## src/rtl/div_pkg.sv

```systemverilog
`default_nettype none
// ============================================================================
//  Module      : div_pkg
//  Description : Shared definitions for the sequential restoring divider:
//                controller state encoding, default operand widths, counter
//                width and the all-ones quotient returned for a zero divisor.
//  Revision    : 1.0 - initial release
// ============================================================================
package div_pkg;

    typedef enum logic [1:0] {
        IDLE = 2'd0,
        ITER = 2'd1,
        FIN  = 2'd2
    } state_t;

    localparam int c_N_W   = 8;
    localparam int c_D_W   = 4;
    localparam int c_CNT_W = $clog2(c_N_W);

    localparam logic [c_N_W-1:0] c_Q_ONES = {c_N_W{1'b1}};

endpackage : div_pkg
`default_nettype wire

```

## src/rtl/div_step.sv

```systemverilog
`default_nettype none
// ============================================================================
//  Module      : div_step
//  Description : One purely combinational restoring-division step.
//                The trial value is the partial remainder shifted left with
//                the next dividend bit appended; it is compared against the
//                zero-extended divisor one bit wider than the operands, so the
//                compare never overflows.
//  Ports       : i_r       - partial remainder (low D_W bits)
//                i_bit     - next dividend bit, MSB first
//                i_divisor - divisor
//                o_r       - new partial remainder
//                o_q_bit   - resolved quotient bit
//  Revision    : 1.0 - initial release
// ============================================================================
module div_step
    import div_pkg::*;
#(
    parameter int D_W = c_D_W
) (
    input  logic [D_W-1:0] i_r,
    input  logic           i_bit,
    input  logic [D_W-1:0] i_divisor,
    output logic [D_W-1:0] o_r,
    output logic           o_q_bit
);

    logic [D_W:0] w_trial;

    always_comb begin
        w_trial = {i_r, i_bit};
        o_q_bit = (w_trial >= {1'b0, i_divisor});
        // When the subtract happens the result is below the divisor, so the
        // low D_W bits of the difference are the whole new remainder.
        o_r     = o_q_bit ? (w_trial[D_W-1:0] - i_divisor) : w_trial[D_W-1:0];
    end

endmodule : div_step
`default_nettype wire

```

## src/rtl/seq_divider.sv

```systemverilog
`default_nettype none
// ============================================================================
//  Module      : seq_divider
//  Description : Multi-cycle unsigned restoring divider, one quotient bit per
//                clock, MSB first. go/done handshake; results are registered
//                and held until a new operation completes.
//  Ports       : clk100MHz   - system clock, rising edge
//                rst         - asynchronous active-low reset
//                go          - start request, sampled while ready=1
//                dividend    - N_W-bit numerator, captured on acceptance
//                divisor     - D_W-bit denominator, captured on acceptance
//                ready       - idle / able to accept go (IDLE or FIN)
//                busy        - iterations in progress
//                quotient    - registered N_W-bit result
//                remainder   - registered D_W-bit result
//                done        - one-cycle pulse, results valid
//                div_by_zero - zero-divisor flag, qualified by done
//  Config      : SEQ_DIVIDER_DZ_DETECT_EN - when defined, a zero divisor skips
//                the iterations and raises div_by_zero with done; otherwise
//                div_by_zero is tied low and every divisor runs full latency.
//  Revision    : 1.0 - initial release
// ============================================================================
module seq_divider
    import div_pkg::*;
#(
    parameter int N_W = c_N_W,
    parameter int D_W = c_D_W
) (
    input  logic           clk100MHz,
    input  logic           rst,
    input  logic           go,
    input  logic [N_W-1:0] dividend,
    input  logic [D_W-1:0] divisor,
    output logic           ready,
    output logic           busy,
    output logic [N_W-1:0] quotient,
    output logic [D_W-1:0] remainder,
    output logic           done,
    output logic           div_by_zero
);

    localparam int               CNT_W      = $clog2(N_W);
    localparam logic [CNT_W-1:0] c_CNT_LAST = CNT_W'(N_W - 1);
    localparam logic [N_W-1:0]   c_ONES     = {N_W{1'b1}};

    state_t         r_state;
    state_t         w_state_nxt;
    // Dividend bits leave at the MSB while quotient bits enter at the LSB, so
    // after N_W steps this register holds the full quotient.
    logic [N_W-1:0] r_qsh;
    // Only the low D_W bits of the partial remainder are kept: the extra trial
    // bit is rebuilt each step inside div_step.
    logic [D_W-1:0] r_rem;
    logic [D_W-1:0] r_dvs;
    logic [CNT_W-1:0] r_cnt;

    logic           w_accept;
    logic           w_go_zero;
    logic [D_W-1:0] w_rem_nxt;
    logic           w_q_bit;

    div_step #(
        .D_W (D_W)
    ) u_step (
        .i_r       (r_rem),
        .i_bit     (r_qsh[N_W-1]),
        .i_divisor (r_dvs),
        .o_r       (w_rem_nxt),
        .o_q_bit   (w_q_bit)
    );

`ifdef SEQ_DIVIDER_DZ_DETECT_EN
    assign w_go_zero = (divisor == '0);
`else
    assign w_go_zero = 1'b0;
`endif

    // ------------------------------------------------------------------
    // Controller
    // ------------------------------------------------------------------
    always_ff @(posedge clk100MHz or negedge rst) begin
        if (!rst) begin
            r_state <= IDLE;
        end else begin
            r_state <= w_state_nxt;
        end
    end

    always_comb begin
        w_state_nxt = r_state;
        ready       = 1'b0;
        busy        = 1'b0;
        w_accept    = 1'b0;
        case (r_state)
            IDLE: begin
                ready = 1'b1;
                if (go) begin
                    w_accept    = 1'b1;
                    w_state_nxt = w_go_zero ? FIN : ITER;
                end
            end
            ITER: begin
                busy = 1'b1;
                if (r_cnt == '0) begin
                    w_state_nxt = FIN;
                end
            end
            FIN: begin
                // Accepting here lets a new operation overlap the result load.
                ready = 1'b1;
                if (go) begin
                    w_accept    = 1'b1;
                    w_state_nxt = w_go_zero ? FIN : ITER;
                end else begin
                    w_state_nxt = IDLE;
                end
            end
            default: begin
                w_state_nxt = IDLE;
            end
        endcase
    end

    // ------------------------------------------------------------------
    // Datapath and result registers
    // ------------------------------------------------------------------
    always_ff @(posedge clk100MHz or negedge rst) begin
        if (!rst) begin
            r_qsh     <= '0;
            r_rem     <= '0;
            r_dvs     <= '0;
            r_cnt     <= '0;
            quotient  <= '0;
            remainder <= '0;
            done      <= 1'b0;
        end else begin
            done <= 1'b0;

            if (r_state == FIN) begin
                quotient  <= r_qsh;
                remainder <= r_rem;
                done      <= 1'b1;
            end

            if (r_state == ITER) begin
                r_rem <= w_rem_nxt;
                r_qsh <= {r_qsh[N_W-2:0], w_q_bit};
                r_cnt <= r_cnt - 1'b1;
            end

            if (w_accept) begin
                r_dvs <= divisor;
                r_cnt <= c_CNT_LAST;
                if (w_go_zero) begin
                    // Same answer the full iteration would reach for a zero
                    // divisor, produced without iterating.
                    r_qsh <= c_ONES;
                    r_rem <= dividend[D_W-1:0];
                end else begin
                    r_qsh <= dividend;
                    r_rem <= '0;
                end
            end
        end
    end

`ifdef SEQ_DIVIDER_DZ_DETECT_EN
    logic r_dz_pend;
    logic r_dz;

    always_ff @(posedge clk100MHz or negedge rst) begin
        if (!rst) begin
            r_dz_pend <= 1'b0;
            r_dz      <= 1'b0;
        end else begin
            if (w_accept) begin
                r_dz_pend <= w_go_zero;
            end
            // A finishing result takes priority over the clear from a go
            // accepted on the same edge.
            if (r_state == FIN) begin
                r_dz <= r_dz_pend;
            end else if (w_accept) begin
                r_dz <= 1'b0;
            end
        end
    end

    assign div_by_zero = r_dz;
`else
    assign div_by_zero = 1'b0;
`endif

endmodule : seq_divider
`default_nettype wire

```

## config.mk

```make
export PLATFORM = ihp-sg13g2
export DESIGN_NAME = seq_divider
export DESIGN_NICKNAME = d
export VERILOG_FILES = /design/src/rtl/div_pkg.sv /design/src/rtl/div_step.sv /design/src/rtl/seq_divider.sv
export SDC_FILE = /design/constraint.sdc
export NUM_CORES = 1
export LEC_CHECK = 0
export ABC_AREA = 1
export BUFFER_PORTS_ARGS = -buffer_cell sg13g2_buf_2
export CAP_MARGIN = 20
export CORE_ASPECT_RATIO = 0.7
export CORE_UTILIZATION = 25
export DETAILED_ROUTE_END_ITERATION = 10
export SETUP_SLACK_MARGIN = 0.2
export SYNTH_ARGS = -nofsm -noshare
export SYNTH_HDL_FRONTEND = slang
export SYNTH_SLANG_ARGS = --single-unit
export TNS_END_PERCENT = 50
```

## constraint.sdc

```tcl
create_clock -name clk100MHz -period 1.35 [get_ports clk100MHz]
set_clock_uncertainty 0.15 [all_clocks]
set_input_delay 0.135 -clock clk100MHz [delete_from_list [all_inputs] [get_ports clk100MHz]]
set_output_delay 0.135 -clock clk100MHz [all_outputs]
set_load 0.02 [all_outputs]
```

==> impl_results.md, run 1 <==
* Status: complete, but fails checks
* Violated checks: negative hold slack
* TritonRoute pass-1 iters at 4
* Crit Path Category: reg2reg
* Gpl congestion at 0.4926
* Top FF cell, synth: dfrbpq_1
* Syn Nets at roughly 170
* CTS root buffer: buf_4
* Area growth from synthesis to final layout at 29.30%
* Number of synthesized register bits at 34
* Final setup vio count at 0
* Pins Over Slew Limit at 0
* Fillers at 684
* Chip Width at between 150 and 200 microns
* CP arrival at between 1 and 1.5 ns
* Via count at 1,206
* Yosys cell types at 20
* Worst-Margin Slew at 0.2398 ns
* Largest net degree at the start of global routing at 9
* Rows at 22
* Mapped Avg Cell Area at roughly 18 sq um
* Max-Slew Margin vs Limit at 90.44%
* Most frequent cell after synthesis: dfrbpq_1
* Routed WL at 5210 microns
* Layout cell share with drive strength beyond 1 at 26.43%
* Well Taps at 0
* Hold crit path type: in2reg
* Remaining antenna violation count at 0
* Seq/Total Area, Yosys at about 60%
* Num CTS Buffers at 9
* First-pass GRT wire length at about 8000 microns
* FF+latch area at approximately 1700 sq um
* # port buffers at 29
* Max Fclk at just under 0.9 GHz
* Hold_sp: go
* Mapped Cells at 152
* Starting density of the core at approximately a quarter
* # diodes at 0
* Hold Path End: r_cnt[2]$_DFFE_PN0P_
* Tot GR Track Use at between 3 and 4%
* Total grt overflow at 0
* CTS clk-pin slew, worst paths at 0.04 ns
* Area leader, netlist: dfrbpq_1
* DR iter-0 viols at 38
* Die Ht at ~120 microns
* RR Startpoint: r_dvs[0]$_DFFE_PN0P_
* Multi-input logic area at between 800 and 900 sq um
* Final Hold Viols at 1
* CORE AREA at between 10,000 and 15,000 sq um
* Synth warn at 1
* Num ports at 31
* Metal4 routed WL at about 8 microns
* Die ar. at just under 20,000 sq um
* CP Max Fanout at 8
* Synth top cells by count: dfrbpq_1 (34), nor2_1 (17), inv_1 (15), o21ai_1 (15)
* Max-fanout violation count at 0
* Final core area utilization at ~34%
* Clock sinks at 34
* Reg-to-reg critical path endpoint: r_rem[2]$_DFFE_PN0P_
* R2R cell count at 10
* Final min period at between 1 and 1.5 ns
* Critical Path End Type: flip-flop
* Worst EP required at roughly 1.3 ns
* Clock Latency Late Sink at 0.23 ns
* Power, Total at approximately 4200 uW
* Startpoint types: flip-flop
* Reg2Reg Setup Slack at slightly above 0.2 ns
* Power density cells at 1191 nW/um^2
* Mapped Area at between 2000 and 3000 sq um
* Vias in the first global route at approximately 1,300
* Vias per std cell at between 5 and 6
* Routed Metal2 length at 2640 microns
* DRC at 0
* WL/cell at roughly 23 microns
* Pleak at 0.4420 uW
* RSZ-0062 raised after global routing: true
* Dpl hpwl at roughly 3800 microns
* CTS tree: built
* Hold WS at -0.006227 ns
* Nets at around 240
* Max-Cap Viols at 0
* Part of the cycle the worst path needs at a little over four fifths
* WHS Path Cells at 3
* Top cells by area, synth: dfrbpq_1 (61%), o21ai_1 (5.0%), a21oi_1 (4.7%)
* VDD IR max at 10.12 mV
* Metal3 WL post-DR at 2561 microns
* Synth top area share at approximately 60%
* Initial antenna violation count at 0
* Final TNS setup at 0 ns
* H-tree depth at 3
* Longest Clk Path Bufs at 2
worst max path at each step:
| stage | end | startpoint | slack, ns | cells past startpoint |
|---|---|---|---|---|
| after global routing | r_rem[3]$_DFFE_PN0P_ | r_dvs[0]$_DFFE_PN0P_ | 0.12 | 9 |
| after detailed placement | r_rem[0]$_DFFE_PN0P_ | r_rem[0]$_DFFE_PN0P_ | 0.20 | 10 |
| after floorplan | r_rem[0]$_DFFE_PN0P_ | r_dvs[0]$_DFFE_PN0P_ | 0.30 | 11 |
| after global placement | r_rem[0]$_DFFE_PN0P_ | r_rem[0]$_DFFE_PN0P_ | 0.23 | 10 |
| after CTS | r_rem[2]$_DFFE_PN0P_ | r_dvs[0]$_DFFE_PN0P_ | 0.20 | 10 |
| final | r_rem[2]$_DFFE_PN0P_ | r_dvs[0]$_DFFE_PN0P_ | 0.21 | 10 |
power breakdown:
group	internal (uW)	switching [uW]
registers	2050	195
logic	609	813
clock network	257	250
through the flow:
| stage | cell area, sq um | setup slack, ns | hold WS (ns) | std cells |
|---|---|---|---|---|
| detailed placement | 3021 | 0.1959 | 0.1409 | 188 |
| CTS | 3420 | 0.1973 | 0.001716 | 218 |
| finish | 3507 | 0.2052 | -0.006227 | 227 |
| global placement | 3021 | 0.2313 | 0.1384 | 188 |
| global route | 3507 | 0.1169 | 0.01118 | 227 |
| floorplan | 2713 | 0.2960 | 0.08201 | 152 |
critical path: stages (launching register included):
cell      delay [ns]
dfrbpq_2        0.20
inv_2           0.04
nor2_2          0.07
o21ai_1         0.10
nand2_1         0.06
nand2_2         0.06
nand2_2         0.04
nand2_2         0.12
a21oi_1         0.10
o21ai_1         0.06
nand2_1         0.03
registers in the layout, summed over array words and instances, names as in the netlist:
signal	cells
r_state	2
r_qsh	8
remainder	4
r_rem	4
quotient	8
done	1
r_cnt	3
r_dvs	4
layout make-up:
cell class              instances  share of cell area, %
repair buffers                 64                  18.62
clock inverters                 6                 0.9312
inverters                      20                  3.466
multi-input cells              93                  25.40
tie cells                       1                 0.2069
flip-flops and latches         34                  47.65
clock buffers                   9                  3.725
timing repair:
item / CTS / global route
hold buffers: 13 / 0
resized for setup: 3 / 5
endpoints found under the setup margin: 4 / 13
endpoints found under the hold margin: 15 / 0
pin swaps: 2 / 7
setup buffers: 2 / 9
logic make-up after synthesis:
| family | Yosys count | share of synthesized area, % |
|---|---|---|
| xor gates and xnor gates | 4 | 2.141 |
| DFF | 34 | 61.41 |
| buffers and inverters | 24 | 5.686 |
| AOI/OAI and AO/OA | 38 | 13.44 |
| muxes | 4 | 2.676 |
| and+or+nand+nor | 47 | 14.38 |
| other | 1 | 0.2676 |
per-layer routing:
metal	share of wire (%)	track usage [%]
Metal2	51	8.568
Metal3	49	7.152
Metal4	0.15	0
Metal5	0	0
layout by cell type (no fill, tap or decap), types with 6 or more instances in the layout:
| cell type | count |
|---|---|
| buf_1 | 20 |
| inv_1 | 21 |
| dfrbpq_1 | 31 |
| nand2_1 | 14 |
| o21ai_1 | 15 |
| buf_4 | 9 |
| a22oi_1 | 8 |
| buf_2 | 30 |
| dlygate4sd3_1 | 13 |
| nand2_2 | 6 |
| nor2_1 | 17 |
| a21oi_1 | 13 |
(Power assumes the default switching activity.)
==> run 2: changes to the inputs <==
ABC_AREA = 0   (was 1)
clock period = 1.1 ns   (was 1.35 ns; I/O delays follow)
==> run 2 against run 1 <==
The flow finishes with violations (negative setup slack). Setup slack worse by 0.31 ns. Critical path type unchanged. Routed wire length up 36%. Total power increased by 54%.
==> impl_results.md, run 2 <==
* Clock sinks at 34 (unchanged)
* Commonest non-fill, non-tap cell in the layout: buf_2
* Clk pwr share at 10.0% (-2.1 points)
* DP Area at 3574 sq um (+18%)
* Starting density of the core at 25.55% (-0.79 points)
* Largest net degree at the start of global routing at 9 (unchanged)
* Mapped Cells at 168 (+11%)
* Critical Path End Type: flip-flop
* Syn Nets at 183 (+9.6%)
* # diodes at 0 (unchanged)
* DR iter-0 viols at 114 (+200%)
* Synth warn at 1 (unchanged)
* Initial antenna violation count at 0 (unchanged)
* Worst Setup Slack, final at -0.1049 ns (-0.3101 ns)
* Max-Cap Viols at 0 (unchanged)
* Tot GR Track Use at 4.668% (+0.78 points)
* CP Max Fanout at 5 (-3)
* Mux cell area share after synthesis at 7.203% (+4.5 points)
* Area leader, netlist: dfrbpq_1
* Seq pwr share at 41.8% (-12 points)
* Pins Over Slew Limit at 0 (unchanged)
* Crit Path Category: reg2reg
* Metal3 WL post-DR at 3244 microns (+27%)
* Die ar. at 21,270 sq um (+9.2%)
* Mapped Area at 3048 sq um (+12%)
* Routed WL at 7094 microns (+36%)
* Combinational Power Share at 48.2% (+14 points)
* Die Ht at 127.4 microns (+4.3%)
* Layout cell share with drive strength beyond 1 at 33.70% (+7.3 points)
* Mapped Avg Cell Area at 18.14 sq um (+1.7%)
* Pleak at 0.4955 uW (+12%)
* Max-fanout violation count at 0 (unchanged)
* Violated checks: negative setup slack
* Remaining antenna violation count at 0 (unchanged)
* CTS root buffer: buf_4
* Number of synthesized register bits at 34 (unchanged)
* First-pass GRT wire length at 10,860 microns (+35%)
* Commonest non-fill, non-tap cells in the layout: buf_2 (33), dfrbpq_1 (31), buf_1 (29)
* Most frequent cell after synthesis: dfrbpq_1
* Chip Width at 167.0 microns (+4.7%)
* Worst EP required at 1.06 ns (-0.26 ns)
* Post-Layout Inst Area at 4670 sq um (+33%)
* Synth top area share at 54.65% (-6.8 points)
* Nets at 283 (+19%)
* Metal4 routed WL at 168 microns (+2000%)
* H-tree depth at 3 (unchanged)
* Worst-Margin Slew at 0.2315 ns (-0.008270 ns)
* Final setup vio count at 5 (+5)
* Num ports at 31 (unchanged)
* Vias per std cell at 5.762 (+8.5%)
* WL/cell at 25.99 microns (+13%)
* Routed Metal2 length at 3682 microns (+39%)
* Power density cells at 1379 nW/um^2 (+16%)
* Final min period at 1.205 ns (+0.06015 ns)
* CP max stage cell: dfrbpq_2
* RSZ-0062 raised after global routing: true
* Via count at 1,573 (+30%)
* Xor/xnor share of the synthesized area at 1.429% (-0.71 points)
* Sw Share at 29.95% (-0.16 points)
* Compound-Gate Fraction of Synth Area at 13.20% (-0.23 points)
* Longest Clk Path Bufs at 2 (unchanged)
* Pint at 4512 uW (+55%)
* Max-Slew Margin vs Limit at 90.77% (+0.33 points)
* Startpoint types: flip-flop
* Seq/Total Area, Yosys at 54.65% (-6.8 points)
* Setup WS pre-CTS at -0.1062 ns (-0.3021 ns)
* CTS clk-pin slew, worst paths at 0.04 ns (about the same)
* Part of the cycle the worst path needs at 109.5% (+25 points)
* Status: complete, but fails checks
* TritonRoute pass-1 iters at 4 (unchanged)
* Top FF cell, synth: dfrbpq_1
* Total grt overflow at 0 (unchanged)
* Largest regs: quotient (8), r_qsh (8)
* Num CTS Buffers at 9 (unchanged)
* Final Hold Viols at 0 (-1)
* Dpl hpwl at 4928 microns (+30%)
* Net switching power figure at 1929 uW (+53%)
* Yosys cell types at 30 (+50%)
* Rows at 24 (+9.1%)
* # port buffers at 29 (unchanged)
* Area growth from synthesis to final layout at 53.21%
* Clock Latency Late Sink at 0.23 ns (about the same)
* Ordered list of cells on the worst path: nand2b_2, buf_1, a21oi_2, xnor2_1, buf_1, nand4_1, nand4_1
* CP arrival at 1.17 ns (+0.06 ns)
* CTS tree: built
* Hold crit path type: in2async
* Synth top cells by count: dfrbpq_1 (34), nand2_1 (22), mux2_1 (11)
* Crit-path max cell delay at 0.18 ns (-0.02 ns)
* Top cells by area, synth: dfrbpq_1 (55%), mux2_1 (6.5%), nand2_1 (5.2%)
* Main combinational cell family by area after synthesis: simple AND/OR/NAND/NOR gates
* VDD IR max at 11.89 mV (+17%)
* Power, Total at 6442 uW (+54%)
* Post-synthesis simple-gate area fraction at 18.57% (+4.2 points)
* Vias in the first global route at 1,682 (+28%)
* DRC at 0 (unchanged)
* Max Fclk at 0.8299 GHz (-5.0%)
* CORE AREA at 11,930 sq um (+16%)
* Gpl congestion at 0.4873 (-1.1%)
* Well Taps at 0 (unchanged)
-- run 2: changes by cell type after synthesis, moves of 5 or more --
cell / previous run / this run
nand2_2: 6 / 0
a21oi_1: 14 / 7
nand2_1: 14 / 22
a21o_1: 0 / 6
inv_1: 15 / 7
o21ai_1: 15 / 9
nor2b_1: 0 / 5
nor2_1: 17 / 7
a221oi_1: 0 / 5
mux2_1: 4 / 11
-- run 2: area by class of cell --
type                            instances  area [sq um]
Fill cell                             729          7261
Sequential cell                        34          1671
Timing Repair Buffer                   98          1439
Multi-Input combinational cell        116          1321
Clock buffer                           10         137.9
Inverter                                8         61.69
Clock inverter                          6         32.66
Tie cell                                1         7.258
-- run 2: final timing paths --
check | startpoint | endpoint | slack (ns) | cells past startpoint
hold / removal | rst | r_cnt[1]$_DFFE_PN0P_ | 0.04 | 2
setup / recovery | r_qsh[7]$_DFFE_PN0P_ | r_rem[2]$_DFFE_PN0P_ | -0.10 | 7
min in group clk100MHz | remainder[2]$_DFFE_PN0P_ | remainder[2]$_DFFE_PN0P_ | 0.13 | 2
setup reg to reg | r_qsh[7]$_DFFE_PN0P_ | r_rem[2]$_DFFE_PN0P_ | -0.10 | 7
max in group asynchronous | rst | r_state[0]$_DFFE_PN0P_ | 0.42 | 2
hold reg to reg | remainder[2]$_DFFE_PN0P_ | remainder[2]$_DFFE_PN0P_ | 0.13 | 2
-- run 2: power groups by stage --
stage	Sequential (uW)	Clock, uW	Combinational (uW)
2_1_floorplan	2700	0	1260
3_3_place_gp	2660	0	1980
3_5_place_dp	2670	0	2040
4_1_cts	2680	659	2650
5_1_grt	2740	725	3350
6_report	2690	647	3100
-- run 2: timing repair --
| item | CTS | global route |
|---|---|---|
| pin swaps | 11 | 12 |
| setup buffers | 6 | 5 |
| endpoints found under the hold margin | 15 | 0 |
| resized for setup | 55 | 23 |
| setup endpoints to repair | 34 | 31 |
| hold buffers | 14 | 0 |
-- run 2: cells by family (layout without fill, tap and decap cells) --
| logic type | Yosys count | in the layout |
|---|---|---|
| AOI/OAI and AO/OA | 37 | 37 |
| muxes | 12 | 12 |
| and+or+nand+nor | 64 | 64 |
| xor gates and xnor gates | 3 | 3 |
| DFF | 34 | 34 |
| buffers and inverters | 17 | 122 |
| other | 1 | 1 |
-- run 2: layer usage --
layer | vias up | part of all wire, % | track usage (%)
Metal2 | 713 | 52 | 11.10
Metal5 | - | 0 | 0
Metal4 | 0 | 2.4 | 0.2018
Metal1 | 832 | - | -
Metal3 | 28 | 46 | 7.829
-- run 2: critical path: cells and delay by family (launching register included) --
family | cells | cell delay, ns
and+or+nand+nor | 3 | 0.29
buffers and inverters | 2 | 0.20
DFF | 1 | 0.18
xor gates and xnor gates | 1 | 0.16
AOI/OAI and AO/OA | 1 | 0.09
-- run 2: through the flow --
stage               instances  TNS [ns]  hold slack (ns)  util (%)
floorplan                 168         0          0.05557         -
global placement          232   -0.1963           0.1221     29.96
detailed placement        232   -0.5574           0.1270     29.96
CTS                       268   -0.1970          0.03654     36.92
global route              273   -0.8085          0.03114     39.14
finish                    273   -0.4017          0.03760     39.14
==> run 3: changes to the inputs <==
SYNTH_HIERARCHICAL = 1   (was default)
==> run 3 against run 2 <==
Combinational power shrank 29%. The flow still finishes with violations (negative setup slack). First-iteration DRC count shrank 39%. Fmax shrank 8.8%. Critical path type unchanged. Via count shrank 8.1%. Largest cell class unchanged. Register-to-register slack lost 0.12 ns.
==> impl_results.md, run 3 <==
* Max Fclk at 0.7569 GHz (-8.8%)
* Combinational Power Share at 39.9% (-8.3 points)
* Part of the cycle the worst path needs at 120.1% (+11 points)
* WL/cell at 23.06 microns (-11%)
* Num ports at 31 (unchanged)
* Post-Layout Inst Area at 4364 sq um (-6.6%)
* CTS root buffer: buf_4
* DR iter-0 viols at 69 (-39%)
* Clock Latency Late Sink at 0.23 ns (about the same)
* WHS Path Cells at 4
* Via count at 1,445 (-8.1%)
* Remaining antenna violation count at 0 (unchanged)
* R2R cell count at 9 (+2)
* Mapped Avg Cell Area at 19.26 sq um (+6.2%)
* Final Hold Viols at 0 (unchanged)
* Max-Slew Margin vs Limit at 91.74% (+0.98 points)
* Sw Share at 27.80% (-2.1 points)
* Violated checks: negative setup slack
* CP top delay family: compound AO/OA/AOI/OAI gates
* Metal3 WL post-DR at 3173 microns (-2.2%)
* Routed Metal2 length at 2911 microns (-21%)
* Synth top cells by count: dfrbpq_1 (34), mux2_1 (29), nand2b_1 (15)
* Synth warn at 4 (+3)
* Dpl hpwl at 4684 microns (-4.9%)
* CP Max Fanout at 4 (-1)
* Layout cell share with drive strength beyond 1 at 26.49% (-7.2 points)
* Commonest non-fill, non-tap cells in the layout: buf_2 (35), buf_1 (34), mux2_1 (29), dfrbpq_1 (29), inv_1 (16)
* Crit Path Category: reg2reg
* Tot GR Track Use at 3.885% (-0.78 points)
* Longest Clk Path Bufs at 2 (unchanged)
* First-pass GRT wire length at 9583 microns (-12%)
* Clk pwr share at 11.2% (+1.2 points)
* Crit-path max cell delay at 0.19 ns (about the same)
* RSZ-0062 raised after global routing: true
* Top FF cell, synth: dfrbpq_1
* Pint at 4009 uW (-11%)
* Number of synthesized register bits at 34 (unchanged)
* H-tree depth at 3 (unchanged)
* Buffers & Inverters on Critical Path at 2 (unchanged)
* Initial antenna violation count at 0 (unchanged)
* Critical Path End Type: flip-flop
* Final min period at 1.321 ns (+0.1162 ns)
* Num CTS Buffers at 9 (unchanged)
* Most frequent cell after synthesis: dfrbpq_1
* Total grt overflow at 0 (unchanged)
* Die Ht at 130.8 microns (+2.6%)
* Final core area utilization at 35.28% (-3.9 points)
* Status: complete, but fails checks
* Max-fanout violation count at 0 (unchanged)
* Well Taps at 0 (unchanged)
* Metal4 routed WL at 95 microns (-43%)
* Starting density of the core at 26.48% (+0.93 points)
* DRC at 0 (unchanged)
* Vias in the first global route at 1,519 (-9.7%)
* Gpl congestion at 0.4682 (-3.9%)
* CTS clk-pin slew, worst paths at 0.04 ns (about the same)
* Rows at 24 (unchanged)
* Mapped Cells at 170 (+1.2%)
* Commonest non-fill, non-tap cell in the layout: buf_2
* Pins Over Slew Limit at 0 (unchanged)
* Mapped Area at 3275 sq um (+7.4%)
* # port buffers at 29 (unchanged)
* Hold crit path type: in2reg
* CP arrival at 1.29 ns (+0.12 ns)
* Routed WL at 6181 microns (-13%)
* Area leader, netlist: dfrbpq_1
* Pleak at 0.5309 uW (+7.2%)
* DP Area at 3712 sq um (+3.9%)
* Chip Width at 171.8 microns (+2.9%)
* Worst Setup Slack, final at -0.2211 ns (-0.1162 ns)
* WP depth at 9 (+2)
* Synth top area share at 50.86% (-3.8 points)
* VDD IR max at 8.323 mV (-30%)
* Syn Nets at 185 (+1.1%)
* Vias per std cell at 5.392 (-6.4%)
* Net switching power figure at 1544 uW (-20%)
* # diodes at 0 (unchanged)
* Clock sinks at 34 (unchanged)
* Yosys cell types at 26 (-13%)
* Largest regs: quotient (8), r_qsh (8)
* Largest net degree at the start of global routing at 9 (unchanged)
* Power density cells at 1273 nW/um^2 (-7.7%)
* TritonRoute pass-1 iters at 4 (unchanged)
* Final setup vio count at 5 (unchanged)
* Max-Cap Viols at 0 (unchanged)
* Startpoint types: flip-flop
* Area growth from synthesis to final layout at 33.24%
* Top cells by area, synth: dfrbpq_1 (51%), mux2_1 (16%), nand2b_1 (4.2%)
* Die ar. at 22,460 sq um (+5.6%)
* Seq/Total Area, Yosys at 50.86% (-3.8 points)
* Worst-Margin Slew at 0.2070 ns (-0.02451 ns)
* Seq pwr share at 48.9% (+7.1 points)
* Ordered list of cells on the worst path: nor2b_2, o21ai_1, buf_1, xnor2_1, nor2b_1, a21oi_1, mux2_1, a22oi_1, inv_1
* CORE AREA at 12,370 sq um (+3.7%)
* CTS tree: built
* CP max stage cell: dfrbpq_2
* Nets at 278 (-1.8%)
* Fillers at 800 (+9.7%)
* Final TNS setup at -0.8265 ns (-0.4248 ns)
* Worst EP required at 1.07 ns (about the same)
-- run 3: changes by cell type after synthesis, sizes merged, moves of 3 or more --
cell / before / now
inv: 8 / 12
nand2b: 6 / 15
a21o: 6 / 0
nand3b: 3 / 0
nand2: 22 / 3
nand3: 7 / 0
nor2b: 5 / 9
nor2: 7 / 14
nor3: 5 / 2
a221oi: 5 / 0
mux2: 12 / 30
a21oi: 7 / 12
-- run 3: logic make-up (layout without fill, tap and decap cells) --
family / count (synthesis) / in the layout / synth area share [%]
AND/OR/NAND/NOR: 46 / 46 / 12.30
buffers and inverters: 21 / 119 / 7.757
XOR/XNOR: 6 / 6 / 2.660
multiplexers: 30 / 30 / 16.68
AO/OA/AOI/OAI: 32 / 32 / 9.520
flip-flops: 34 / 34 / 50.86
other: 1 / 1 / 0.2216
-- run 3: through the flow --
stage          setup WS, ns  hold WS [ns]  total power, uW  instances
6_report            -0.2211      0.009526             5553        268
5_1_grt             -0.2723      0.006370             5899        268
4_1_cts             -0.1980      0.003432             5485        261
3_5_place_dp        -0.1972        0.1580             4713        228
3_3_place_gp        -0.1762        0.1559             4652        228
2_1_floorplan       -0.1846       0.05701             4088        170
-- run 3: layout make-up --
class	instances	area [sq um]	area share (%)
Timing Repair Buffer	91	1069	24.49
Clock buffer	10	137.9	3.160
Clock inverter	6	32.66	0.7484
Inverter	12	79.83	1.830
Tie cell	1	7.258	0.1663
Sequential cell	34	1675	38.38
Multi-Input combinational cell	114	1363	31.23
-- run 3: routing by layer --
metal	GRT usage [%]	part of all wire (%)
Metal2	8.205	47
Metal3	7.361	51
Metal4	0	1.5
Metal5	0	0
-- run 3: timing repair --
action,4_1_cts,5_1_grt
setup endpoints to repair,28,34
setup buffers,5,7
pin swaps,6,11
gates cloned,0,0
hold buffers,12,0
gates resized for setup,16,11
endpoints found under the hold margin,14,0
-- run 3: worst paths after layout --
path | endpoint | from | slack [ns]
max in group asynchronous | quotient[3]$_DFFE_PN0P_ | rst | 0.33
setup reg to reg | r_rem[2]$_DFFE_PN0P_ | r_dvs[1]$_DFFE_PN0P_ | -0.22
setup / recovery | r_rem[2]$_DFFE_PN0P_ | r_dvs[1]$_DFFE_PN0P_ | -0.22
hold / removal | r_qsh[7]$_DFFE_PN0P_ | dividend[7] | 0.01
min in group asynchronous | r_cnt[2]$_DFFE_PN0P_ | rst | 0.05
hold reg to reg | remainder[1]$_DFFE_PN0P_ | remainder[1]$_DFFE_PN0P_ | 0.17
-- run 3: tightest hold or removal path: cells and delay by family --
| family | cells | cell delay, ns |
|---|---|---|
| buf+inv | 1 | 0.06 |
| compound gates | 1 | 0.03 |
| mux | 1 | 0.09 |
| simple gates | 1 | 0.03 |
-- run 3: power groups by stage --
stage | clock (uW) | sequential, uW | combinational, uW
floorplan | 0 | 2790 | 1300
global placement | 0 | 2720 | 1930
detailed placement | 0 | 2740 | 1970
CTS | 639 | 2740 | 2110
global route | 694 | 2770 | 2430
finish | 624 | 2720 | 2210
